--- config.mk ---
export PLATFORM = asap7
export DESIGN_NAME = pc_sequencer
export DESIGN_NICKNAME = d
export VERILOG_FILES = /design/src/rtl/pc_seq_pkg.sv /design/src/rtl/pc_seq_strobe.sv /design/src/rtl/pc_sequencer.sv
export SDC_FILE = /design/constraint.sdc
export NUM_CORES = 1
export LEC_CHECK = 0
export BUFFER_PORTS_ARGS = -buffer_cell BUFx2_ASAP7_75t_R
export CAP_MARGIN = 0
export CORE_ASPECT_RATIO = 0.7
export CORE_MARGIN = 1
export CORE_UTILIZATION = 60
export CORNER = TC
export DETAILED_ROUTE_END_ITERATION = 12
export GPL_TIMING_DRIVEN = 1
export HOLD_SLACK_MARGIN = 3.0
export PLACE_DENSITY = 0.87
export SLEW_MARGIN = 20
export SYNTH_ARGS = -nofsm -noshare
export SYNTH_HDL_FRONTEND = slang
export SYNTH_SLANG_ARGS = --single-unit
export TNS_END_PERCENT = 100
--- constraint.sdc ---
# times in ps, capacitances in fF
create_clock -name clk -period 778 [get_ports clk]
set_input_delay 116.7 -clock clk [delete_from_list [all_inputs] [get_ports clk]]
set_output_delay 116.7 -clock clk [all_outputs]
set_load 0.5 [all_outputs]
--- src/rtl/pc_seq_pkg.sv ---
// pc_seq_pkg: shared definitions for the program-counter instruction sequencer.
//   - field widths of the PC command interface and of ROM instructions
//   - opcode constants for the control-flow instructions (instr[15:11])
//   - FSM state enum of the sequencer, command enum, strobe-timer phase enum
package pc_seq_pkg;

  localparam int ADDR_W  = 11;
  localparam int REL_W   = 10;
  localparam int INSTR_W = 16;
  localparam int OP_W    = 5;

  localparam logic [OP_W-1:0] OP_JSR  = 5'b11100;
  localparam logic [OP_W-1:0] OP_RET  = 5'b11101;
  localparam logic [OP_W-1:0] OP_JMP  = 5'b11110;
  localparam logic [OP_W-1:0] OP_HALT = 5'b11111;

  typedef enum logic [3:0] {
    ST_IDLE,
    ST_BOOT,
    ST_FETCH,
    ST_WAIT,
    ST_DECODE,
    ST_EXEC,
    ST_SETUP,
    ST_STROBE,
    ST_RELEASE,
    ST_HALT,
    ST_ERR
  } state_e;

  // CMD_INC asserts no command line: the PC simply increments on the strobe.
  typedef enum logic [1:0] {
    CMD_INC,
    CMD_PRELOAD,
    CMD_JSR,
    CMD_RET
  } cmd_e;

  typedef enum logic [1:0] {
    PH_IDLE,
    PH_SETUP,
    PH_STROBE,
    PH_RELEASE
  } phase_e;

endpackage

--- src/rtl/pc_seq_strobe.sv ---
// pc_cmd_strobe: setup/strobe/release timer for one PC command.
//   i_clk, i_rst_n : clock, synchronous active-low reset
//   i_start        : accepted while idle; latches i_cmd/i_addr/i_rel
//   i_cmd          : command to issue (INC drives no command line)
//   i_addr, i_rel  : preload target / JSR offset, passed through unmodified
//   o_busy         : timer is in SETUP, STROBE or RELEASE
//   o_last         : final STROBE cycle (incr drops on the next edge)
//   o_incr         : PC strobe, high for STROBE_CYC cycles
//   o_preload/o_jsr/o_ret/o_addr/o_rel : command levels, held from SETUP
//                    through RELEASE and cleared afterwards
module pc_cmd_strobe
  import pc_seq_pkg::*;
#(
  parameter int STROBE_CYC = 1
) (
  input  logic              i_clk,
  input  logic              i_rst_n,
  input  logic              i_start,
  input  cmd_e              i_cmd,
  input  logic [ADDR_W-1:0] i_addr,
  input  logic [REL_W-1:0]  i_rel,
  output logic              o_busy,
  output logic              o_last,
  output logic              o_incr,
  output logic              o_preload,
  output logic              o_jsr,
  output logic              o_ret,
  output logic [ADDR_W-1:0] o_addr,
  output logic [REL_W-1:0]  o_rel
);

  localparam logic [2:0] LAST_CNT = 3'(STROBE_CYC - 1);

  phase_e            r_phase;
  logic [2:0]        r_cnt;
  logic              r_incr;
  logic              r_preload;
  logic              r_jsr;
  logic              r_ret;
  logic [ADDR_W-1:0] r_addr;
  logic [REL_W-1:0]  r_rel;

  // Levels are loaded on the edge that enters SETUP, so they are already
  // stable for a full cycle before incr rises, and are only cleared on the
  // edge that leaves RELEASE, a full cycle after incr falls.
  always_ff @(posedge i_clk) begin
    if (!i_rst_n) begin
      r_phase   <= PH_IDLE;
      r_cnt     <= '0;
      r_incr    <= 1'b0;
      r_preload <= 1'b0;
      r_jsr     <= 1'b0;
      r_ret     <= 1'b0;
      r_addr    <= '0;
      r_rel     <= '0;
    end else begin
      case (r_phase)
        PH_IDLE: begin
          if (i_start) begin
            r_phase   <= PH_SETUP;
            r_preload <= (i_cmd == CMD_PRELOAD);
            r_jsr     <= (i_cmd == CMD_JSR);
            r_ret     <= (i_cmd == CMD_RET);
            r_addr    <= i_addr;
            r_rel     <= i_rel;
          end
        end
        PH_SETUP: begin
          r_phase <= PH_STROBE;
          r_incr  <= 1'b1;
          r_cnt   <= '0;
        end
        PH_STROBE: begin
          if (r_cnt == LAST_CNT) begin
            r_phase <= PH_RELEASE;
            r_incr  <= 1'b0;
          end else begin
            r_cnt <= r_cnt + 3'd1;
          end
        end
        PH_RELEASE: begin
          r_phase   <= PH_IDLE;
          r_preload <= 1'b0;
          r_jsr     <= 1'b0;
          r_ret     <= 1'b0;
          r_addr    <= '0;
          r_rel     <= '0;
        end
        default: r_phase <= PH_IDLE;
      endcase
    end
  end

  assign o_busy    = (r_phase != PH_IDLE);
  assign o_last    = (r_phase == PH_STROBE) && (r_cnt == LAST_CNT);
  assign o_incr    = r_incr;
  assign o_preload = r_preload;
  assign o_jsr     = r_jsr;
  assign o_ret     = r_ret;
  assign o_addr    = r_addr;
  assign o_rel     = r_rel;

endmodule

--- src/rtl/pc_sequencer.sv ---
// pc_sequencer: fetches instructions at pc, decodes control flow and drives
// the PC command interface through a setup/strobe/release sequence.
//   clk, rst_n    : clock, synchronous active-low reset
//   run           : level; a rise while idle boots at RESET_VEC, a fall
//                   returns to idle once the current sequence completes
//   pc, instr     : current PC / ROM data (valid one cycle after rom_en)
//   exec_done     : datapath completion pulse, honoured only in EXEC
//   rom_en        : ROM read enable (high in FETCH)
//   exec_start    : one-cycle pulse on entry to EXEC
//   incr          : PC strobe
//   preload, jsr, ret, addr, relative_addr : PC command levels
//   halted, err   : set in HALT/ERR (err only in ERR), cleared in IDLE
module pc_sequencer
  import pc_seq_pkg::*;
#(
  parameter logic [10:0] RESET_VEC  = 11'd0,
  parameter int          STROBE_CYC = 1
) (
  input  logic               clk,
  input  logic               rst_n,
  input  logic               run,
  input  logic [ADDR_W-1:0]  pc,
  input  logic [INSTR_W-1:0] instr,
  input  logic               exec_done,
  output logic               rom_en,
  output logic               exec_start,
  output logic               incr,
  output logic               preload,
  output logic               jsr,
  output logic               ret,
  output logic [ADDR_W-1:0]  addr,
  output logic [REL_W-1:0]   relative_addr,
  output logic               halted,
  output logic               err
);

  state_e             r_state;
  logic               r_run_d;
  logic               r_in_sub;
  logic [INSTR_W-1:0] r_instr;
  logic               r_rom_en;
  logic               r_exec_start;
  logic               r_halted;
  logic               r_err;

  logic               w_start;
  cmd_e               w_cmd;
  logic [ADDR_W-1:0]  w_addr;
  logic [REL_W-1:0]   w_rel;
  logic [OP_W-1:0]    w_op;
  logic               w_busy;
  logic               w_last;

  assign w_op = r_instr[INSTR_W-1:INSTR_W-OP_W];

  // Command issued to the strobe timer on the edge that enters SETUP.
  always_comb begin
    w_start = 1'b0;
    w_cmd   = CMD_INC;
    w_addr  = '0;
    w_rel   = '0;
    case (r_state)
      ST_BOOT: begin
        w_start = 1'b1;
        w_cmd   = CMD_PRELOAD;
        w_addr  = RESET_VEC;
      end
      ST_DECODE: begin
        case (w_op)
          OP_JMP: begin
            w_start = 1'b1;
            w_cmd   = CMD_PRELOAD;
            w_addr  = r_instr[ADDR_W-1:0];
          end
          OP_JSR: begin
            w_start = !r_in_sub;
            w_cmd   = CMD_JSR;
            w_rel   = r_instr[REL_W-1:0];
          end
          OP_RET: begin
            w_start = r_in_sub;
            w_cmd   = CMD_RET;
          end
          default: ;
        endcase
      end
      ST_EXEC: begin
        w_start = exec_done;
        w_cmd   = CMD_INC;
      end
      default: ;
    endcase
  end

  pc_cmd_strobe #(
    .STROBE_CYC(STROBE_CYC)
  ) u_strobe (
    .i_clk    (clk),
    .i_rst_n  (rst_n),
    .i_start  (w_start),
    .i_cmd    (w_cmd),
    .i_addr   (w_addr),
    .i_rel    (w_rel),
    .o_busy   (w_busy),
    .o_last   (w_last),
    .o_incr   (incr),
    .o_preload(preload),
    .o_jsr    (jsr),
    .o_ret    (ret),
    .o_addr   (addr),
    .o_rel    (relative_addr)
  );

  // Main FSM; SETUP/STROBE/RELEASE track the strobe timer's phases so the
  // state always reflects where the PC command sequence is.
  always_ff @(posedge clk) begin
    if (!rst_n) begin
      r_state      <= ST_IDLE;
      r_run_d      <= 1'b0;
      r_in_sub     <= 1'b0;
      r_instr      <= '0;
      r_rom_en     <= 1'b0;
      r_exec_start <= 1'b0;
      r_halted     <= 1'b0;
      r_err        <= 1'b0;
    end else begin
      r_run_d      <= run;
      r_rom_en     <= 1'b0;
      r_exec_start <= 1'b0;
      case (r_state)
        ST_IDLE: begin
          r_halted <= 1'b0;
          r_err    <= 1'b0;
          if (run && !r_run_d) r_state <= ST_BOOT;
        end
        ST_BOOT: begin
          r_in_sub <= 1'b0;
          r_state  <= ST_SETUP;
        end
        ST_FETCH: r_state <= ST_WAIT;
        ST_WAIT: begin
          r_instr <= instr;
          r_state <= ST_DECODE;
        end
        ST_DECODE: begin
          case (w_op)
            OP_JMP: r_state <= ST_SETUP;
            OP_JSR: begin
              if (r_in_sub) begin
                r_state  <= ST_ERR;
                r_halted <= 1'b1;
                r_err    <= 1'b1;
              end else begin
                r_in_sub <= 1'b1;
                r_state  <= ST_SETUP;
              end
            end
            OP_RET: begin
              if (r_in_sub) begin
                r_in_sub <= 1'b0;
                r_state  <= ST_SETUP;
              end else begin
                r_state  <= ST_ERR;
                r_halted <= 1'b1;
                r_err    <= 1'b1;
              end
            end
            OP_HALT: begin
              r_state  <= ST_HALT;
              r_halted <= 1'b1;
            end
            default: begin
              r_state      <= ST_EXEC;
              r_exec_start <= 1'b1;
            end
          endcase
        end
        // A falling run is deliberately ignored here: the datapath still owns
        // the instruction, so its completion is awaited before stopping.
        ST_EXEC: if (exec_done) r_state <= ST_SETUP;
        ST_SETUP: r_state <= ST_STROBE;
        ST_STROBE: if (w_last) r_state <= ST_RELEASE;
        ST_RELEASE: begin
          if (run) begin
            r_state  <= ST_FETCH;
            r_rom_en <= 1'b1;
          end else begin
            r_state <= ST_IDLE;
          end
        end
        ST_HALT, ST_ERR: begin
          if (!run) begin
            r_state  <= ST_IDLE;
            r_halted <= 1'b0;
            r_err    <= 1'b0;
          end
        end
        default: r_state <= ST_IDLE;
      endcase
    end
  end

  assign rom_en     = r_rom_en;
  assign exec_start = r_exec_start;
  assign halted     = r_halted;
  assign err        = r_err;

endmodule

==> metrics.cfg, run 1 <==
[placement]
port_buffers = 48
gp_congestion = 0.519
dpl_cell_area_um2 = 42.6
dp_hpwl_um = 511
place_inst = 388

[clocking]
cts.sinks = 56
path_clk_slew_ps = 55
cts_resized = 0
clock_latency_ps = 62
htree_num_levels = 2
postCtsSetupRepairBufs = 0
cts_tree = done
cts-root-buf = BUFx2
cts_max_path_buffers = 2
hold_buffers = 0
cts_buffers = 5

[sta]
fin_crit_sh = 0.479
max-slew-margin-rel = 0.512
finalClockSkew_ps = 7.28
worst_pin_slew_ps = 156
fin_tns_setup_ps = 0
max_freq_mhz = 2680
final_hold_viol_count = 0
finalCriticalPeriod_ps = 373
drv_slew = 0
setup_violations = 0
rsz0062_at_grt = false

[setup_path]
crit_type = register to register
critical_path_arrival_ps = 420
end_kind = register
crit_path_start_kind = register
worstPathMaxFanout = 13
worstPathRequired_ps = 825

[layout]
area_growth_pct = 11.2
layout_commonest_cell = DFFHQNx1
finalNonFillerCells = 396
nets = 378
drive_gt1_frac = 0.345
final_area_um2 = 43.4
n_antenna_cell = 0
layout_common_cells = DFFHQNx1 (56), INVx1 (53), BUFx2 (53)

[outcome]
run_status = complete, no violations

[synth]
syn_area_um2 = 39.0
synth_seq_cells = 56
syn-num-nets = 341
yosysTopAreaCell = DFFHQNx1
yosysWarningCount = 1
synth-main-ff-cell = DFFHQNx1
async_reset_ff_frac = 0
synth_top_area_share = 0.418
syn_area_per_cell_um2 = 0.126
ys_types = 32
ys_seq_area_frac = 0.418
synth.top_cells.by_area = DFFHQNx1 (42%), OA211x2 (8.1%), AND3x1 (6.1%), INVx1 (5.9%), NAND2x1 (4.9%)
synthCells = 310

[grt]
grt_max_degree = 49
track_usage = 0.0827
grt_overflow = 0
grt_pass1_wl_um = 1100
grt_pass1_vias = 2484

[floorplan]
die_area_um2 = 102
die_w_um = 11.6
die_y_um = 8.75
ios = 60
row_count = 24
start_util = 0.627
coreArea_um2 = 62.3

[power_and_ir_drop]
leakage_nw = 40.5
power-per-cell-area_nw_per_um2 = 6130
ir_worst_vdd_mv = 1.79

[route]
routed_wl_um = 690
drt_drc_violations_left = 0
drt_iter0_markers = 135
vias_per_cell = 7.07
via_count = 2801
drt-pass1-iter-count = 2
routedWlPerCell_um = 1.74
ant_nets = 0

[flow_run]
maxCapViolations = 0

[min_path]
hp-class = register to register

-- where the power goes --
part	switching (mW)	internal (mW)	total (mW)
Clock	0.0293	0.0139	0.0432
Sequential	0.0208	0.104	0.125
Combinational	0.0523	0.0454	0.0977
Total	0.102	0.164	0.266
-- worst max-delay path, cell delays in order (launching register included) --
cell and delay (ps):
DFFHQNx1 103, NAND3x1 29, OR5x1 67, AND3x2 34, OR5x1 91, OAI22x1 28
-- synthesized netlist by cell type, types with 3 or more instances --
master,count
AND2x2,19
AND3x1,27
AND4x1,3
AO21x1,21
AO32x1,3
BUFx2,15
BUFx3,3
DFFHQNx1,56
INVx1,53
NAND2x1,22
NOR2x1,6
OA211x2,27
OA21x2,6
OAI21x1,5
OAI22x1,11
OR3x1,8
OR4x1,4
OR5x1,3
XOR2x2,3
-- cells by family after synthesis --
logic type	Yosys count	share of synthesized area
AO/OA/AOI/OAI	77	0.228
flip-flops	56	0.418
XOR/XNOR	4	0.0164
AND/OR/NAND/NOR	100	0.236
buffers and inverters	73	0.101
-- area by class of cell --
type	count	area, um2
Sequential cell	56	16.3
Clock inverter	2	0.219
Fill cell	307	18.9
Clock buffer	6	0.569
Timing Repair Buffer	50	3.79
Inverter	53	2.32
Tap cell	48	1.40
Multi-Input combinational cell	181	18.8
-- routing by layer --
layer | GRT usage | wire, um
M2 | 0.205 | 277
M4 | 0.0240 | 80
M5 | 0.0303 | 30
M3 | 0.146 | 302
M6 | 0 | 0
M7 | 0 | 0
-- through the flow --
step,hold slack (ps),total power [mW],util,worst slack [ps]
finish,51.9,0.266,0.697,405
floorplan,51.0,0.219,-,466
CTS,52.2,0.265,0.697,411
global route,53.5,0.273,0.697,402
global placement,52.5,0.224,0.679,398
detailed placement,52.8,0.226,0.684,400
-- path summary, 6_finish.rpt --
check	end	slack, ps	cells after the start	from
max	u_strobe.o_rel[9]	405	5	r_state[0]
min	u_strobe.o_rel[8]	52	1	u_strobe.o_rel[8]
max reg2reg	u_strobe.o_rel[9]	405	5	r_state[0]
min reg2reg	u_strobe.o_rel[8]	52	1	u_strobe.o_rel[8]
-- registers in the layout, indices dropped and copies added (netlist names), 2 cells and up --
register,count
u_strobe.o_rel,10
u_strobe.r_cnt,3
r_instr,16
u_strobe.o_addr,11
r_state,4
u_strobe.r_phase,2
(Power assumes the default switching activity.)
==> inputs of run 2 (changes only) <==
- CORE_UTILIZATION: 60 -> 50
- PLACE_DENSITY: 0.87 -> 0.77
- clock period: 778 -> 330 ps (I/O delays scaled with it)
==> run 2 against run 1 <==
Total power increased by 150%. Fmax increased by 15%. Critical path depth is 1 higher. Sequential cell count did not move. Utilization is 11 points lower. Count of clock-buffer cells in the layout is the same. Setup slack got worse by 400 ps. Clock skew grew 1.0 ps. Via count increased by 4.6%. Critical endpoint unchanged. Largest cell class unchanged. Highest routed layer unchanged.
==> metrics.cfg, run 2 (synthesized netlist as in run 1, its figures left out) <==
[outcome]
run_status = complete, no violations

[setup_path]
r2r_cells = 6
end_kind = register
path_buf_inv = 1
worstPathRequired_ps = 378
crit_path_start_kind = register
max_stage_delay_ps = 64
cpMostUsedCell = OR5x1
r2r-start = r_instr[13]
worstPathMaxFanout = 10
r2r_setup_slack_ps = 5
critical_path_arrival_ps = 372
crit_type = register to register
path_cells = OR3x1 -> OR5x1 -> AND3x2 -> OR5x1 -> BUFx3 -> OAI22x1
crit_slowest_cell = DFFHQNx1
reg2reg_to = u_strobe.o_rel[9]
critPathTopFamily = simple AND/OR/NAND/NOR gates

[layout]
drive_gt1_frac = 0.374
area_growth_pct = 16.0
largest-register = r_instr
layout_commonest_cell = DFFHQNx1
final_area_um2 = 45.3
largest_reg_flops = 16
n_antenna_cell = 0
nets = 394
finalNonFillerCells = 418
layout_common_cells = DFFHQNx1 (56), BUFx2 (54), INVx1 (53)
fill_cells = 383

[sta]
drv_slew = 0
setup_violations = 0
finalClockSkew_ps = 8.32
max-slew-margin-rel = 0.711
max_freq_mhz = 3080
worst_pin_slew_ps = 92.5
finalCriticalPeriod_ps = 325
final_hold_viol_count = 0
fin_crit_sh = 0.984

[route]
drt-pass1-iter-count = 4
drt_drc_violations_left = 0
via_count = 2931
vias_per_cell = 7.01
routedWlPerCell_um = 1.73
drt_iter0_markers = 98
ant_nets = 0
routed_wl_um = 723

[floorplan]
ios = 60
die_w_um = 12.6
row_count = 27
coreArea_um2 = 76.8
die_area_um2 = 118
die_y_um = 9.39
start_util = 0.508

[placement]
gp_congestion = 0.522
port_buffers = 48
dpl_cell_area_um2 = 43.9
dp_hpwl_um = 535
place_inst = 408

[flow_run]
maxCapViolations = 0

[grt]
grt_overflow = 0
grt_pass1_wl_um = 1180
track_usage = 0.0748
grt_max_degree = 33
grt_pass1_vias = 2698

[clocking]
cts_max_path_buffers = 2
cts_tree = done
htree_num_levels = 2
clock_latency_ps = 63
cts.sinks = 56
path_clk_slew_ps = 58
cts_buffers = 5
cts-root-buf = BUFx2

[power_and_ir_drop]
power-per-cell-area_nw_per_um2 = 14700
leakage_nw = 43.1
ir_worst_vdd_mv = 6.38

[min_path]
hold_end = r_instr[8]
hp-start = instr[8]
hold_depth = 2
hp-class = input port to register

==> run 2: per-stage QoR <==
step           power, mW  hold WS, ps   util  setup slack (ps)  setup TNS, ps
4_1_cts            0.662         3.49  0.588              8.44              0
3_5_place_dp       0.550         52.4  0.572              20.4              0
3_3_place_gp       0.546         52.6  0.572              22.3              0
2_1_floorplan      0.516         51.0      -              17.8              0
5_1_grt            0.685         3.96  0.590            -0.765          -2.21
6_report           0.665         8.30  0.590              5.42              0
==> run 2: final cells by class <==
type                            instances  area (um2)  area share
Timing Repair Buffer                   66        5.06       0.112
Multi-Input combinational cell        181        18.8       0.414
Sequential cell                        56        16.3       0.361
Clock inverter                          2       0.437     0.00966
Inverter                               53        2.32      0.0512
Clock buffer                            6       0.802      0.0177
Tap cell                               54        1.57      0.0348
==> run 2: worst max path at each step <==
stage	startpoint	endpoint	slack, ps	depth (start not counted)
final	r_instr[13]	u_strobe.o_rel[9]	5	6
after global routing	r_instr[13]	u_strobe.o_rel[0]	-0.8	6
after CTS	r_instr[13]	u_strobe.o_rel[9]	8	6
after detailed placement	r_instr[13]	u_strobe.o_rel[7]	20	6
after global placement	r_instr[14]	u_strobe.o_rel[7]	22	6
after floorplan	r_instr[15]	u_strobe.o_rel[0]	18	6
==> run 2: power breakdown <==
part           total (mW)  internal (mW)  switching [mW]
registers           0.274          0.246          0.0285
logic               0.270          0.121           0.149
clock network       0.121         0.0505          0.0707
total               0.665          0.417           0.248
==> run 2: layer usage <==
layer	up-vias	wire, um	global-route usage
M6	0	0	0
M1	1154	-	-
M5	0	29	0.0228
M7	-	0	0
M3	186	320	0.138
M4	39	78	0.0278
M2	1552	294	0.177
==> run 2: repair_timing <==
action                                 4_1_cts  5_1_grt
resized for setup                            0        0
setup endpoints to repair                    0        4
hold buffers                                 0        1
setup buffers                                0        1
endpoints found under the hold margin        0        1
==> inputs of run 3 (changes only) <==
- ABC_AREA: not set -> 1
- CORE_UTILIZATION: 50 -> 52
- PLACE_DENSITY: 0.77 -> 0.79
==> run 3 against run 2 <==
Sequential share of layout area down 4.5 points. Sequential power grew 9.9%. Via count grew 2.4%. Clock power fell by 6%. Register-to-register slack better by 17 ps. Worst hold slack improved by 1.0 ps. Clock skew decreased by 3.3 ps.
==> metrics.cfg, run 3 <==
[layout]
nets = 464
layout_common_cells = NOR2x1 (67), NAND2x1 (64), INVx1 (62)
layout_commonest_cell = NOR2x1
seq_area_um2 = 16.3
final_area_um2 = 51.8
n_antenna_cell = 0
multi_input_area_um2 = 25.5
largest_reg_flops = 16
fill_cells = 449
largest-register = r_instr
drive_gt1_frac = 0.253
area_growth_pct = 11.7

[sta]
finalCriticalPeriod_ps = 307
worst_pin_slew_ps = 133
setup_violations = 0
fin_crit_sh = 0.931
max-slew-margin-rel = 0.584
rsz0062_at_grt = false
max_freq_mhz = 3250
timing.final.ws_setup_ps = 22.7
fin_tns_setup_ps = 0
whs_ps = 9.31
drv_slew = 0
finalClockSkew_ps = 5.06
final_hold_viol_count = 0

[setup_path]
worstPathMaxFanout = 11
end_kind = register
crit_type = register to register
worstPathRequired_ps = 379
critical_path_arrival_ps = 357
crit_slowest_cell = AND3x1
crit_path_start_kind = register
critPathTopFamily = simple AND/OR/NAND/NOR gates
path_buf_inv = 1
path_cells = INVx1 -> NAND2x1 -> AND3x1 -> NAND2x1 -> NOR2x1 -> NOR2x2 -> NOR2x2
max_stage_delay_ps = 77

[clocking]
cts_max_path_buffers = 2
hold_buffers = 0
path_clk_slew_ps = 32
cts_resized = 0
cts-root-buf = BUFx4
postCtsSetupRepairBufs = 0
cts.sinks = 56
cts_tree = done
cts_buffers = 5
htree_num_levels = 2
clock_latency_ps = 61

[route]
drt_iter0_markers = 37
routedWlPerCell_um = 1.57
via_count = 3001
routed_wl_um = 770
drt_drc_violations_left = 0
drt-pass1-iter-count = 3
ant_nets = 0
vias_per_cell = 6.12

[power_and_ir_drop]
total_power_mw = 0.916
leakage_nw = 43.9
ir_worst_vdd_mv = 7.55
power-per-cell-area_nw_per_um2 = 17700

[synth]
ys_types = 26
syn-num-nets = 416
yosysTopAreaCell = DFFHQNx1
syn_area_per_cell_um2 = 0.120
synth_most_common_cell = NOR2x1
async_reset_ff_frac = 0
ys_seq_area_frac = 0.352
synthTopCellsByCount = NOR2x1 (67), NAND2x1 (64), INVx1 (62), DFFHQNx1 (56), OAI21x1 (33)
syn_area_um2 = 46.4
synth_seq_cells = 56
synthCells = 385
synth-main-ff-cell = DFFHQNx1
synth.top_cells.by_area = DFFHQNx1 (35%), NOR2x1 (13%), NAND2x1 (12%), OAI21x1 (8.3%), INVx1 (5.8%)
yosysWarningCount = 1
synth_top_area_share = 0.352

[floorplan]
ios = 60
start_util = 0.546
die_area_um2 = 132
die_w_um = 13.3
coreArea_um2 = 84.9
row_count = 28
die_y_um = 9.90

[placement]
pre_cts_slack_ps = 27.6
gp_congestion = 0.561
dp_hpwl_um = 614
dpl_cell_area_um2 = 50.8
port_buffers = 48

[min_path]
hp-class = input port to register

[grt]
track_usage = 0.0750
grt_pass1_vias = 2763
grt_overflow = 0
grt_max_degree = 38
grt_pass1_wl_um = 1290

[flow_run]
maxCapViolations = 0

[outcome]
run_status = complete, no violations

==> run 3: changes by cell type in the layout (fill, tap and decap cells not counted), sizes merged, moves of 4 or more <==
cell   change
AND2      -16
OAI22     -10
NAND2     +45
AND3      -22
OR3        -6
BUF       -10
OA211      -9
OA21       -4
NOR2      +74
OAI21     +28
INV       +15
AO21      -15
AOI21     +14
NAND3      +5
==> run 3: final timing paths <==
path,start,end,slack [ps],cells after the start
worst min register to register,u_strobe.o_rel[4],u_strobe.o_rel[4],51,1
worst max register to register,u_strobe.r_phase[0],u_strobe.o_addr[6],23,7
worst min-delay path,run,r_run_d,9,2
worst max-delay path,u_strobe.r_phase[0],u_strobe.o_addr[6],23,7
==> run 3: logic make-up after synthesis <==
| kind of cell | Yosys count | synth area share |
|---|---|---|
| AOI/OAI and AO/OA | 78 | 0.196 |
| buffers and inverters | 82 | 0.0975 |
| DFF | 56 | 0.352 |
| and+or+nand+nor | 168 | 0.351 |
| xor gates and xnor gates | 1 | 0.00346 |
==> run 3: metrics by stage <==
stage / instances / util
after global routing: 490 / 0.610
after detailed placement: 482 / 0.599
after floorplan: 385 / -
final: 490 / 0.610
after global placement: 482 / 0.599
after CTS: 490 / 0.610
==> run 3: power by group <==
group,internal (mW),total [mW],switching [mW]
clock,0.0447,0.114,0.0690
combinational,0.171,0.502,0.331
sequential,0.270,0.301,0.0304
==> run 3: layer usage <==
metal  vias to the layer above  part of all wire  wire [um]  track usage
M1                        1286                 -          -            -
M2                        1542              0.48        369        0.204
M3                         145              0.40        310        0.122
M4                          28             0.088         68       0.0243
M5                           0             0.029         22       0.0197
M6                           0                 0          0            0
M7                           -                 0          0            0
==> run 3: area by class of cell <==
type                       instances  share of cell area
clock inverter                     2             0.00422
clock buffer                       6              0.0138
timing repair buffer              56              0.0834
multi-input combinational        247               0.493
tap                               56              0.0315
sequential                        56               0.315
inverter                          67              0.0589
==> run 3: worst register-to-register path, stage by stage (launching register included) <==
cell      delay, ps
DFFHQNx1         70
INVx1            27
NAND2x1          33
AND3x1           77
NAND2x1          38
NOR2x1           24
NOR2x2           17
NOR2x2           11
